**config.mk**
```make
export PLATFORM = asap7
export DESIGN_NAME = n_pipe_adder_flat
export DESIGN_NICKNAME = d
export VERILOG_FILES = /design/src/rtl/n_pipe_adder_if.sv /design/src/rtl/n_pipe_adder.sv /design/src/flat_wrapper.sv
export SDC_FILE = /design/constraint.sdc
export NUM_CORES = 1
export LEC_CHECK = 0
export BUFFER_PORTS_ARGS = -buffer_cell BUFx4_ASAP7_75t_R
export CAP_MARGIN = 10
export CORE_ASPECT_RATIO = 1.2
export CORE_UTILIZATION = 59
export CORNER = TC
export DETAILED_ROUTE_END_ITERATION = 10
export GPL_ROUTABILITY_DRIVEN = 0
export PLACE_DENSITY = 0.86
export SLEW_MARGIN = 10
export SYNTH_ARGS = -nofsm -noshare
export SYNTH_HDL_FRONTEND = slang
export SYNTH_SLANG_ARGS = --single-unit
```
**constraint.sdc**
```tcl
# times in ps, capacitances in fF
create_clock -name clk -period 390 [get_ports clk]
set_input_delay 78 -clock clk [delete_from_list [all_inputs] [get_ports clk]]
set_output_delay 78 -clock clk [all_outputs]
set_load 3 [all_outputs]
```
**src/rtl/n_pipe_adder_if.sv**
```systemverilog
// n_pipe_adder_if: operand/result bundle for the pipelined adder.
//
// Parameter: WIDTH - operand and result width in bits.
//
// Signals:
//   in_valid, in_ready       operand-side handshake
//   a, b, c_in, sub          operand beat (sampled only on an input transfer)
//   out_valid, out_ready     result-side handshake
//   sum, c_out, overflow     result beat
//
// Handshake: a beat transfers on a rising clock edge where valid && ready are
// both high. The producer holds valid and its payload until that edge. Ready
// may depend on the consumer's state but never on valid from the same side.
// The result payload is held stable while out_valid && !out_ready.
//
// Modports: master = operand sequencer / result collector side,
//           slave  = the adder itself.
interface n_pipe_adder_if #(
  parameter int WIDTH = 16
);
  logic             in_valid;
  logic             in_ready;
  logic [WIDTH-1:0] a;
  logic [WIDTH-1:0] b;
  logic             c_in;
  logic             sub;
  logic             out_valid;
  logic             out_ready;
  logic [WIDTH-1:0] sum;
  logic             c_out;
  logic             overflow;

  modport master (
    output in_valid, a, b, c_in, sub, out_ready,
    input  in_ready, out_valid, sum, c_out, overflow
  );

  modport slave (
    input  in_valid, a, b, c_in, sub, out_ready,
    output in_ready, out_valid, sum, c_out, overflow
  );
endinterface

```
**src/rtl/n_pipe_adder.sv**
```systemverilog
// n_pipe_adder: pipelined add/subtract over STAGES register stages.
//
// Each stage resolves one CHUNK = WIDTH/STAGES bit slice of the result and
// forwards the chunk carry to the next stage. Every beat carries its own sub
// flag, so add and subtract beats may be mixed freely in one stream.
//   sub=0: {c_out,sum} = a + b + c_in
//   sub=1: {c_out,sum} = a + ~b + !c_in  (= a - b - c_in, c_out=1 means no borrow)
// overflow is the signed overflow flag of that addition.
//
// Parameters: WIDTH (multiple of STAGES), STAGES (1..WIDTH).
// Ports:
//   clk    rising-edge clock
//   rst_n  asynchronous active-low reset; discards every in-flight beat
//   bus    n_pipe_adder_if.slave (operand and result handshakes + payload)
//
// Optional build macro N_ADDER_SAT_EN: when defined, sum saturates to the
// most positive / most negative value on signed overflow (c_out and overflow
// are still the raw values). Without it sum wraps modulo 2^WIDTH.
//
// Latency STAGES cycles, throughput one beat per cycle, full backpressure with
// bubble collapsing. in_ready depends only on out_ready and the valid bits.
module n_pipe_adder #(
  parameter int WIDTH  = 16,
  parameter int STAGES = 4
) (
  input logic          clk,
  input logic          rst_n,
  n_pipe_adder_if.slave bus
);
  localparam int CHUNK = WIDTH / STAGES;
  localparam int MSB   = WIDTH - 1;
  localparam int LAST  = STAGES - 1;

  // Stage registers. a_q/b_q keep the raw operands so later stages can pick
  // up their chunk; res_q holds the low (k+1)*CHUNK resolved bits of stage k.
  logic [STAGES-1:0] v_q;
  logic [STAGES-1:0] cy_q;
  logic [STAGES-1:0] sub_q;
  logic [WIDTH-1:0]  a_q   [STAGES];
  logic [WIDTH-1:0]  b_q   [STAGES];
  logic [WIDTH-1:0]  res_q [STAGES];

  // Source of each stage: the input port for stage 0, stage k-1 otherwise.
  logic [STAGES-1:0] src_v;
  logic [STAGES-1:0] src_cy;
  logic [STAGES-1:0] src_sub;
  logic [WIDTH-1:0]  src_a   [STAGES];
  logic [WIDTH-1:0]  src_b   [STAGES];
  logic [WIDTH-1:0]  src_res [STAGES];

  logic [WIDTH-1:0]  nxt_res [STAGES];
  logic [STAGES-1:0] nxt_cy;
  logic [CHUNK:0]    chunk_sum;

  logic [STAGES-1:0] rdy;
  logic              tail_full;

  always_comb begin
    src_v[0]   = bus.in_valid;
    src_a[0]   = bus.a;
    src_b[0]   = bus.b;
    src_sub[0] = bus.sub;
    // Subtraction adds ~b with the inverted borrow-in as the carry-in.
    src_cy[0]  = bus.c_in ^ bus.sub;
    src_res[0] = '0;
    for (int k = 1; k < STAGES; k++) begin
      src_v[k]   = v_q[k-1];
      src_a[k]   = a_q[k-1];
      src_b[k]   = b_q[k-1];
      src_sub[k] = sub_q[k-1];
      src_cy[k]  = cy_q[k-1];
      src_res[k] = res_q[k-1];
    end
  end

  // Chunk adders: stage k resolves bits [k*CHUNK +: CHUNK].
  always_comb begin
    chunk_sum = '0;
    for (int k = 0; k < STAGES; k++) begin
      nxt_res[k] = src_res[k];
      chunk_sum  = {1'b0, src_a[k][k*CHUNK +: CHUNK]}
                 + {1'b0, src_b[k][k*CHUNK +: CHUNK] ^ {CHUNK{src_sub[k]}}}
                 + (CHUNK+1)'(src_cy[k]);
      nxt_res[k][k*CHUNK +: CHUNK] = chunk_sum[CHUNK-1:0];
      nxt_cy[k]  = chunk_sum[CHUNK];
    end
  end

  // ready[k] = !v[k] || ready[k+1], unrolled: stage k can load unless it and
  // every stage after it are occupied and the consumer is stalling.
  always_comb begin
    tail_full = 1'b1;
    rdy       = '0;
    for (int k = 0; k < STAGES; k++) begin
      tail_full = 1'b1;
      for (int j = k; j < STAGES; j++) begin
        tail_full = tail_full & v_q[j];
      end
      rdy[k] = bus.out_ready | ~tail_full;
    end
  end

  always_ff @(posedge clk or negedge rst_n) begin
    if (!rst_n) begin
      v_q   <= '0;
      cy_q  <= '0;
      sub_q <= '0;
      for (int k = 0; k < STAGES; k++) begin
        a_q[k]   <= '0;
        b_q[k]   <= '0;
        res_q[k] <= '0;
      end
    end else begin
      for (int k = 0; k < STAGES; k++) begin
        if (rdy[k]) begin
          v_q[k]   <= src_v[k];
          a_q[k]   <= src_a[k];
          b_q[k]   <= src_b[k];
          sub_q[k] <= src_sub[k];
          cy_q[k]  <= nxt_cy[k];
          res_q[k] <= nxt_res[k];
        end
      end
    end
  end

  // Output side is built purely from last-stage registers, so it is stable
  // under backpressure and all-zero straight out of reset.
  logic a_msb;
  logic b_eff_msb;
  logic ovf;

  assign a_msb     = a_q[LAST][MSB];
  assign b_eff_msb = b_q[LAST][MSB] ^ sub_q[LAST];
  assign ovf       = (a_msb == b_eff_msb) && (res_q[LAST][MSB] != a_msb);

  assign bus.in_ready  = rdy[0];
  assign bus.out_valid = v_q[LAST];
  assign bus.c_out     = cy_q[LAST];
  assign bus.overflow  = ovf;

`ifdef N_ADDER_SAT_EN
  // On overflow both effective operands share a's sign, which is the sign of
  // the true result: 0 -> 0111..1, 1 -> 1000..0.
  assign bus.sum = ovf ? {a_msb, {(WIDTH-1){~a_msb}}} : res_q[LAST];
`else
  assign bus.sum = res_q[LAST];
`endif

endmodule

```
**src/flat_wrapper.sv**
```systemverilog
// flat-port wrapper written by rule: the top's interface ports become plain ports
module n_pipe_adder_flat 
#(
  parameter int WIDTH  = 16,
  parameter int STAGES = 4
)
  (clk, rst_n, bus_in_valid, bus_a, bus_b, bus_c_in, bus_sub, bus_out_ready, bus_in_ready, bus_out_valid, bus_sum, bus_c_out, bus_overflow);
  n_pipe_adder_if #(.WIDTH(WIDTH)) bus_i ();
  input logic clk;
  input logic rst_n;
  input wire logic [$bits(bus_i.in_valid)-1:0] bus_in_valid;
  input wire logic [$bits(bus_i.a)-1:0] bus_a;
  input wire logic [$bits(bus_i.b)-1:0] bus_b;
  input wire logic [$bits(bus_i.c_in)-1:0] bus_c_in;
  input wire logic [$bits(bus_i.sub)-1:0] bus_sub;
  input wire logic [$bits(bus_i.out_ready)-1:0] bus_out_ready;
  output wire logic [$bits(bus_i.in_ready)-1:0] bus_in_ready;
  output wire logic [$bits(bus_i.out_valid)-1:0] bus_out_valid;
  output wire logic [$bits(bus_i.sum)-1:0] bus_sum;
  output wire logic [$bits(bus_i.c_out)-1:0] bus_c_out;
  output wire logic [$bits(bus_i.overflow)-1:0] bus_overflow;
  assign bus_i.in_valid = bus_in_valid;
  assign bus_i.a = bus_a;
  assign bus_i.b = bus_b;
  assign bus_i.c_in = bus_c_in;
  assign bus_i.sub = bus_sub;
  assign bus_i.out_ready = bus_out_ready;
  assign bus_in_ready = bus_i.in_ready;
  assign bus_out_valid = bus_i.out_valid;
  assign bus_sum = bus_i.sum;
  assign bus_c_out = bus_i.c_out;
  assign bus_overflow = bus_i.overflow;
  n_pipe_adder #(.WIDTH(WIDTH), .STAGES(STAGES)) u_core (.clk(clk), .rst_n(rst_n), .bus(bus_i));
endmodule
```
==> implementation parameters, run 1 <==
Parameter                              Value

Min path
  Kind of path behind the tightest hold check ... in -> reg

Global route
  First-pass GRT wire length ... 1.83 mm
  Aggregate global-route resource usage ... 7.76%
  Pin count of the biggest net entering global routing ... 103
  Vias in the first global route ... 4184
  GRT overflow ... 0

Routing
  Average wire length per cell after detail routing ... 1.47 um
  Vias per Instance ... 5.98
  DRC errors left ... 0
  DR iter-0 viols ... 107
  Total via count in the routed design ... 4236
  Drt total wl ... 1.04 mm
  TritonRoute pass-1 iters ... 3
  ANT nets after route ... 0

Power and ir drop
  Part of the power in registers ... 43.9%
  Static leakage ... 54.0 nW
  Fraction of power consumed by combinational cells ... 41.3%
  Peak supply drop ... 5.34 mV
  Clock share of power ... 14.8%
  Cell internal power dissipation ... 699 uW
  Net switching power of the design ... 370 uW
  Total power divided by cell area ... 12200 mW/mm^2
  Switch share ... 34.6%

Timing
  Transition time of the tightest slew-check pin ... 265 ps
  Setup violation total in the final timing report ... 0
  Unrepaired setup endpoints after global routing ... no
  Max transition margin ... 17.3%
  Portion of the clock cycle consumed by the worst path in the final layout ... 90.4%
  Timing-limited maximum frequency ... 2840 MHz
  Layout Skew ... 4.38 ps
  Shortest period the worst path allows ... 352 ps
  Hold Vio Cnt, Final ... 0
  Final worst hold slack ... 35.3 ps
  Setup TNS ... 0 ps
  Number of pins exceeding their max-slew limit in the final report ... 0

Logic synthesis
  Cell count after synthesis ... 459
  Distinct cells, synth ... 34
  #FFs+latches synth ... 102
  Post-synthesis sequential area ratio ... 51.7%
  Warnings from Yosys ... 1
  Mean area per synthesized cell ... 0.163 sq um
  Summed instance area of the synthesized netlist ... 74.8 sq um
  Share of async-settable or async-resettable flops after synthesis ... 100%
  Top flip-flop cell by instance count after synthesis ... DFFASRHQNx1_ASAP7_75t_R

Die
  Vertical die dimension ... 14.3 um
  Count of standard-cell rows ... 45
  Placeable core area ... 124 sq um
  Width of the die ... 12.3 um
  Number of top-level pins ... 58
  Starting density of the core ... 60.3%
  Area of the die ... 176 sq um

Finish
  Proportion of layout cells with a drive suffix above 1 ... 36.1%
  Commonest non-fill, non-tap cells in the layout ... DFFASRHQNx1_ASAP7_75t_R (102), TIEHIx1_ASAP7_75t_R (102), BUFx4_ASAP7_75t_R (66)
  Synth-to-Final Area Change ... 17.6%
  Final net count ... 659
  Number of filler instances in the final layout ... 612
  Final antenna diode count ... 0

Clock network
  CTS Buffer Depth ... 2
  Hold buffer count at CTS ... 0
  Total number of H-tree levels ... 3
  Inserted Clock Buffers ... 9
  CTS Root Cell ... BUFx4_ASAP7_75t_R
  CTS tree ... built
  Clock latency on the worst-skew pair ... 66 ps
  Number of buffers added for setup after CTS ... 0
  Clock-pin slew on the worst setup and hold paths ... 29 ps
  Cts repair resizes ... 0
  Number of clock sinks seen by CTS ... 102

Placement
  I/O Buffers ... 57
  Sum of net half-perimeters after detailed placement ... 807 um

Critical path
  Worst setup EP type ... output pin
  Required time worst endpoint ... 312 ps
  Type of the worst setup path ... reg -> out
  CP Data Arrival Time ... 274 ps
  Critical Path Start Type ... register
  Highest net fanout along the worst path ... 9

Run status
  Status ... finished clean

Job
  Maximum capacitance violations ... 0
[registers in the layout, indices dropped and copies added (netlist names)]
name            count
u_core.sub_q        4
u_core.v_q          4
u_core.nxt_res     24
u_core.b_q         25
u_core.a_q         24
u_core.cy_q         4
u_core.a_msb        1
u_core.bus.sum     16
[power by group through the flow]
| stage | registers, mW | logic, mW | clock network (mW) |
|---|---|---|---|
| floorplan | 0.469 | 0.367 | 0 |
| global placement | 0.477 | 0.435 | 0 |
| detailed placement | 0.480 | 0.443 | 0 |
| CTS | 0.470 | 0.444 | 0.161 |
| global route | 0.476 | 0.464 | 0.169 |
| finish | 0.470 | 0.441 | 0.159 |
[Yosys cell counts (all sizes together) (6+ instances only)]
cell / instances / area (sq um)
DFFASRHQN: 102 / 38.7
AND2: 42 / 3.67
INV: 41 / 1.84
AOI21: 37 / 4.32
AO21: 34 / 3.27
NOR2: 34 / 3.03
NAND2: 33 / 2.89
OA21: 30 / 3.06
BUF: 21 / 1.94
XNOR2: 16 / 2.60
XOR2: 16 / 2.57
OR2: 12 / 1.05
FA: 8 / 1.63
MAJ: 6 / 0.787
[area by class of cell]
class | instances | area, sq um | area share (%)
clock buffers | 11 | 1.17 | 1.33
clock inverters | 5 | 0.408 | 0.464
well taps | 90 | 2.62 | 2.99
flip-flops and latches | 102 | 38.7 | 44.0
multi-input cells | 294 | 32.3 | 36.7
inverters | 41 | 1.84 | 2.09
tie cells | 102 | 4.46 | 5.08
repair buffers | 63 | 6.46 | 7.35
[per-stage QoR]
stage | power, mW | setup WS [ps] | utilization (%) | instances | area (sq um)
finish | 1.07 | 37.5 | 70.9 | 708 | 87.9
global route | 1.11 | 27.1 | 70.9 | 708 | 87.9
CTS | 1.08 | 36.4 | 70.9 | 708 | 87.9
detailed placement | 0.923 | 56.3 | 69.6 | 692 | 86.3
global placement | 0.912 | 63.0 | 69.6 | 692 | 86.3
floorplan | 0.836 | 73.2 | - | 560 | 79.2
[final timing paths]
check	slack [ps]	depth (start not counted)	end	from
setup / recovery	38	4	bus_in_ready	u_core.v_q[3]
hold / removal	35	2	u_core.a_q[53]	bus_a[5]
setup reg to reg	56	7	u_core.bus.sum[14]	u_core.sub_q[2]
hold reg to reg	56	1	u_core.cy_q[3]	u_core.cy_q[3]
max in group asynchronous	274	1	u_core.b_q[15]	rst_n
min in group asynchronous	46	1	u_core.nxt_res[32]	rst_n
[critical path: stages (launching register included)]
cell and delay [ps]:
DFFASRHQNx1_ASAP7_75t_R 80, OR4x1_ASAP7_75t_R 54, NOR2x2_ASAP7_75t_R 31, INVx4_ASAP7_75t_R 12, BUFx4_ASAP7_75t_R 29
[cells by family after synthesis]
kind of cell / count (synthesis) / synth area share [%]
compound gates: 117 / 17.3
xor+xnor: 32 / 6.90
flops: 102 / 51.7
simple gates: 131 / 15.7
buf+inv: 62 / 5.05
fa+ha+maj: 14 / 3.24
other cells: 1 / 0.0585
[layer usage]
layer	up-vias	track usage [%]	share of wire, %	routed length [um]
M5	0	2.89	3.5	36
M4	35	2.46	7.1	74
M3	163	15.9	53	550
M1	1660	-	-	-
M7	-	0	0	0
M2	2378	16.9	36	379
M6	0	0	0	0
Note: power is estimated with default switching activity, not from simulation.
==> inputs of run 2 (changes only) <==
--- a/config.mk
+++ b/config.mk
@@ -13,6 +13,7 @@
 export DETAILED_ROUTE_END_ITERATION = 10
 export GPL_ROUTABILITY_DRIVEN = 0
 export PLACE_DENSITY = 0.86
+export RECOVER_POWER = 100
 export SLEW_MARGIN = 10
 export SYNTH_ARGS = -nofsm -noshare
 export SYNTH_HDL_FRONTEND = slang
==> run 2 against run 1 <==
Against the previous run:
- the run now ends with slew limit unresolved
- power about the same
- non-clock buffer count unchanged
- count of clock-buffer cells in the layout unchanged
- wire length decreased by 0.19%
- largest cell class unchanged
- largest power group unchanged
- highest routed layer unchanged
==> implementation parameters, run 2 (synthesized netlist as in run 1, its figures left out) <==
Parameter                              Value

Global route
  GRT overflow ... 0
  Aggregate global-route resource usage ... 7.76%
  Pin count of the biggest net entering global routing ... 103
  Vias in the first global route ... 4184
  First-pass GRT wire length ... 1.83 mm

Power and ir drop
  Total power divided by cell area ... 12200 mW/mm^2
  Static leakage ... 53.5 nW
  Peak supply drop ... 5.34 mV
  Total power after layout ... 1.07 mW

Clock network
  Clock-pin slew on the worst setup and hold paths ... 29 ps
  Number of clock sinks seen by CTS ... 102
  Total number of H-tree levels ... 3
  CTS tree ... built
  CTS Buffer Depth ... 2
  Clock latency on the worst-skew pair ... 66 ps
  Hold buffer count at CTS ... 0
  Cts repair resizes ... 0
  CTS Root Cell ... BUFx4_ASAP7_75t_R
  Inserted Clock Buffers ... 9
  Number of buffers added for setup after CTS ... 0

Routing
  Total via count in the routed design ... 4240
  Average wire length per cell after detail routing ... 1.47 um
  Drt total wl ... 1.04 mm
  Vias per Instance ... 5.99
  TritonRoute pass-1 iters ... 3
  DR iter-0 viols ... 115
  DRC errors left ... 0
  ANT nets after route ... 0

Job
  Maximum capacitance violations ... 0

Critical path
  CP max stage cell ... BUFx2_ASAP7_75t_R
  Type of the worst setup path ... reg -> reg
  Maximum cell stage delay along the critical path ... 87 ps
  List of cells traversed by the critical path ... OR4x1 -> NOR2x2 -> INVx4 -> BUFx2 -> AND2x2 -> AO221x1
  CP Data Arrival Time ... 419 ps
  Critical Path Start Type ... register
  Required time worst endpoint ... 452 ps
  Worst setup EP type ... register
  Highest net fanout along the worst path ... 54

Die
  Width of the die ... 12.3 um
  Count of standard-cell rows ... 45
  Placeable core area ... 124 sq um
  Area of the die ... 176 sq um
  Number of top-level pins ... 58
  Vertical die dimension ... 14.3 um
  Starting density of the core ... 60.3%

Timing
  Setup violation total in the final timing report ... 0
  Max transition margin ... -44.6%
  Hold Vio Cnt, Final ... 0
  Timing-limited maximum frequency ... 2800 MHz
  Setup TNS ... 0 ps
  Layout Skew ... 4.43 ps
  Portion of the clock cycle consumed by the worst path in the final layout ... 91.7%
  Transition time of the tightest slew-check pin ... 463 ps
  Unrepaired setup endpoints after global routing ... no
  Final worst hold slack ... 35.2 ps
  Shortest period the worst path allows ... 358 ps
  Number of pins exceeding their max-slew limit in the final report ... 103

Finish
  Final antenna diode count ... 0
  Commonest non-fill, non-tap cells in the layout ... DFFASRHQNx1_ASAP7_75t_R (102), TIEHIx1_ASAP7_75t_R (102), BUFx4_ASAP7_75t_R (65)
  Biggest register ... u_core.b_q
  Proportion of layout cells with a drive suffix above 1 ... 36.1%
  Synth-to-Final Area Change ... 17.3%
  Final net count ... 659
  Number of flip-flops in the largest register ... 25
  Post-route design area ... 87.7 sq um
  End-of-flow core utilization ... 70.7%

Placement
  I/O Buffers ... 57
  Dpl cell area ... 86.3 sq um
  Sum of net half-perimeters after detailed placement ... 807 um

Run status
  Status ... finished, violations left
  Violated checks ... slew limit

Min path
  Kind of path behind the tightest hold check ... in -> reg
-- run 2: worst paths after layout --
kind	start	end	slack, ps	depth (start not counted)
max	u_core.v_q[3]	u_core.nxt_res[35]	32	6
min	bus_a[5]	u_core.a_q[53]	35	2
max reg2reg	u_core.v_q[3]	u_core.nxt_res[35]	32	6
min reg2reg	u_core.cy_q[3]	u_core.cy_q[3]	56	1
max in group asynchronous	rst_n	u_core.b_q[15]	199	1
min in group asynchronous	rst_n	u_core.nxt_res[32]	99	1
-- run 2: layout make-up --
class                      count  area, sq um
fill                         617         36.3
clock inverter                 5        0.408
inverter                      41         1.84
tie                          102         4.46
clock buffer                  11         1.17
multi-input combinational    294         32.3
sequential                   102         38.7
tap                           90         2.62
timing repair buffer          63         6.24
-- run 2: per-layer routing --
| layer | GRT usage, % | up-vias | wire, um |
|---|---|---|---|
| M4 | 2.46 | 35 | 74 |
| M6 | 0 | 0 | 0 |
| M5 | 2.89 | 0 | 36 |
| M3 | 15.9 | 160 | 550 |
| M2 | 16.9 | 2385 | 377 |
| M1 | - | 1660 | - |
| M7 | 0 | - | 0 |
-- run 2: worst max-delay path: cells and delay by family (launching register included) --
kind / cells / cell delay (ps)
simple gates: 3 / 141
compound gates: 1 / 29
buf+inv: 2 / 98
flops: 1 / 80
-- run 2: per-stage QoR --
stage,std cells,setup WS (ps)
6_report,708,32.3
4_1_cts,708,36.4
3_3_place_gp,692,63.0
2_1_floorplan,560,73.2
5_1_grt,708,18.8
3_5_place_dp,692,56.3
-- run 2: power breakdown --
group	leakage, nW	total, mW	internal (mW)	switching, mW
clock network	1.84	0.159	0.0588	0.0999
logic	32.9	0.441	0.238	0.202
registers	18.7	0.470	0.402	0.0684
total	53.5	1.07	0.699	0.370
==> inputs of run 3 (changes only) <==
--- a/config.mk
+++ b/config.mk
@@ -8,11 +8,12 @@
 export BUFFER_PORTS_ARGS = -buffer_cell BUFx4_ASAP7_75t_R
 export CAP_MARGIN = 10
 export CORE_ASPECT_RATIO = 1.2
-export CORE_UTILIZATION = 59
+export CORE_UTILIZATION = 61
 export CORNER = TC
+export CTS_BUF_LIST = BUFx8_ASAP7_75t_R
 export DETAILED_ROUTE_END_ITERATION = 10
 export GPL_ROUTABILITY_DRIVEN = 0
-export PLACE_DENSITY = 0.86
+export PLACE_DENSITY = 0.89
 export RECOVER_POWER = 100
 export SLEW_MARGIN = 10
 export SYNTH_ARGS = -nofsm -noshare
==> run 3 against run 2 <==
Against the previous run:
- the flow still finishes with violations (slew limit)
- non-clock buffer count stayed put
- worst setup slack gained 4.1 ps
- register-to-register slack improved by 24 ps
- utilization increased by 3.2 points
- worst hold slack improved by 15 ps
- fmax increased by 1.2%
- sequential share of layout area down 0.24 points
- final area up 0.55%
- sequential cell count unchanged
- clock skew decreased by 0.98 ps
- via count increased by 0.64%
- critical path type is now reg -> out
- critical endpoint is now bus_in_ready
==> implementation parameters, run 3 (synthesized netlist as in run 1, its figures left out) <==
Parameter                              Value

Global route
  Pin count of the biggest net entering global routing ... 103
  First-pass GRT wire length ... 1.86 mm
  Aggregate global-route resource usage ... 8.19%
  Vias in the first global route ... 4229
  GRT overflow ... 0

Timing
  Shortest period the worst path allows ... 354 ps
  Setup TNS ... 0 ps
  Max transition margin ... -38.4%
  Hold Vio Cnt, Final ... 0
  Setup violation total in the final timing report ... 0
  Transition time of the tightest slew-check pin ... 443 ps
  Number of pins exceeding their max-slew limit in the final report ... 103
  Timing-limited maximum frequency ... 2830 MHz
  Worst Slack Setup Final ... 36.4 ps
  Final worst hold slack ... 50.0 ps
  Portion of the clock cycle consumed by the worst path in the final layout ... 90.7%
  Layout Skew ... 3.45 ps
  Unrepaired setup endpoints after global routing ... no

Clock network
  Total number of H-tree levels ... 3
  Number of buffers added for setup after CTS ... 0
  CTS Buffer Depth ... 2
  Cts repair resizes ... 0
  Clock-pin slew on the worst setup and hold paths ... 18 ps
  CTS Root Cell ... BUFx8_ASAP7_75t_R
  Hold buffer count at CTS ... 0
  Number of clock sinks seen by CTS ... 102
  CTS tree ... built
  Inserted Clock Buffers ... 9
  Clock latency on the worst-skew pair ... 55 ps

Routing
  TritonRoute pass-1 iters ... 4
  Total via count in the routed design ... 4267
  Vias per Instance ... 6.05
  Average wire length per cell after detail routing ... 1.51 um
  DRC errors left ... 0
  DR iter-0 viols ... 47
  ANT nets after route ... 0
  Drt total wl ... 1.06 mm

Die
  Vertical die dimension ... 14.1 um
  Number of top-level pins ... 58
  Placeable core area ... 119 sq um
  Width of the die ... 12.1 um
  Count of standard-cell rows ... 44
  Area of the die ... 171 sq um
  Starting density of the core ... 62.7%

Critical path
  R2R depth ... 7
  Required time worst endpoint ... 312 ps
  Cell family with most CP delay ... simple AND/OR/NAND/NOR gates
  Type of the worst setup path ... reg -> out
  Terminus of the critical flop-to-flop path ... u_core.bus.sum[14]
  Maximum cell stage delay along the critical path ... 79 ps
  List of cells traversed by the critical path ... OR4x1 -> NOR2x1 -> INVx4 -> BUFx4
  Critical Path Start Type ... register
  Highest net fanout along the worst path ... 9
  Reg2reg setup slack ... 57 ps
  Number of buffers and inverters on the critical path ... 2
  CP max stage cell ... DFFASRHQNx1_ASAP7_75t_R
  Worst setup EP type ... output pin
  CP Data Arrival Time ... 276 ps
  Reg2reg start ... u_core.sub_q[2]

Run status
  Status ... finished, violations left
  Violated checks ... slew limit

Finish
  Multi-input gate area in the final layout ... 32.2 sq um
  Final antenna diode count ... 0
  Number of flip-flops in the largest register ... 25
  Count of placed standard cells in the final layout, fillers left out ... 705
  Sequential cell area in the final layout ... 38.7 sq um
  Biggest register ... u_core.b_q
  Synth-to-Final Area Change ... 17.9%
  Commonest non-fill, non-tap cells in the layout ... DFFASRHQNx1_ASAP7_75t_R (102), TIEHIx1_ASAP7_75t_R (102), BUFx4_ASAP7_75t_R (56)
  Proportion of layout cells with a drive suffix above 1 ... 35.3%
  Final net count ... 659
  Number of filler instances in the final layout ... 587

Power and ir drop
  Peak supply drop ... 4.93 mV
  Total power after layout ... 1.10 mW
  Total power divided by cell area ... 12500 mW/mm^2
  Static leakage ... 54.5 nW

Job
  Maximum capacitance violations ... 0

Min path
  Cells on Worst Hold Path ... 2
  Hold Path Origin ... bus_a[9]
  Hold Path End ... u_core.a_q[57]
  Kind of path behind the tightest hold check ... in -> reg

Placement
  Post-Place Worst Slack ... 57.7 ps
  Sum of net half-perimeters after detailed placement ... 823 um
  I/O Buffers ... 57
  Placed cell count ... 690
run 3: cell types whose count changed in the layout (fill, tap and decap cells not counted), sizes merged:
cell	delta
INV	-1
run 3: final cells by class:
cell class | instances | area share, %
Clock buffer | 11 | 2.18
Clock inverter | 4 | 0.215
Inverter | 41 | 2.08
Multi-Input combinational cell | 294 | 36.5
Sequential cell | 102 | 43.9
Tap cell | 88 | 2.91
Tie cell | 102 | 5.06
Timing Repair Buffer | 63 | 7.14
run 3: report_power, final:
part / total [mW] / internal [mW] / leakage (nW) / switching (mW)
Sequential: 0.473 / 0.404 / 18.7 / 0.0688
Combinational: 0.441 / 0.238 / 33.1 / 0.203
Clock: 0.191 / 0.0977 / 2.75 / 0.0937
run 3: worst max path at each step:
stage                          startpoint                 end  slack [ps]  cells past startpoint
after detailed placement  u_core.sub_q[2]  u_core.bus.sum[14]          58                      7
after global placement            bus_sub  u_core.nxt_res[34]          63                      7
after floorplan           u_core.sub_q[2]  u_core.bus.sum[14]          73                      7
after global routing        u_core.v_q[3]        bus_in_ready          27                      4
final                       u_core.v_q[3]        bus_in_ready          36                      4
after CTS                   u_core.v_q[3]        bus_in_ready          50                      4
run 3: worst register-to-register path: stages, from the launching register on:
cell	delay (ps)
DFFASRHQNx1_ASAP7_75t_R	80
XOR2x2_ASAP7_75t_R	42
FAx1_ASAP7_75t_R	30
INVx1_ASAP7_75t_R	26
FAx1_ASAP7_75t_R	45
XNOR2x2_ASAP7_75t_R	45
XNOR2x2_ASAP7_75t_R	28
OA21x2_ASAP7_75t_R	20
run 3: metal layers:
| layer | wire [um] | share of wire (%) | track usage, % | vias up |
|---|---|---|---|---|
| M1 | - | - | - | 1656 |
| M2 | 382 | 36 | 17.3 | 2398 |
| M3 | 579 | 54 | 17.7 | 179 |
| M4 | 70 | 6.6 | 2.11 | 34 |
| M5 | 31 | 2.9 | 2.82 | 0 |
| M6 | 0 | 0 | 0 | 0 |
| M7 | 0 | 0 | 0 | - |
run 3: through the flow:
stage | cell area [sq um] | utilization, %
6_report | 88.2 | 73.9
5_1_grt | 88.2 | 73.9
4_1_cts | 88.3 | 74.0
3_5_place_dp | 86.2 | 72.3
3_3_place_gp | 86.2 | 72.3
2_1_floorplan | 79.2 | -
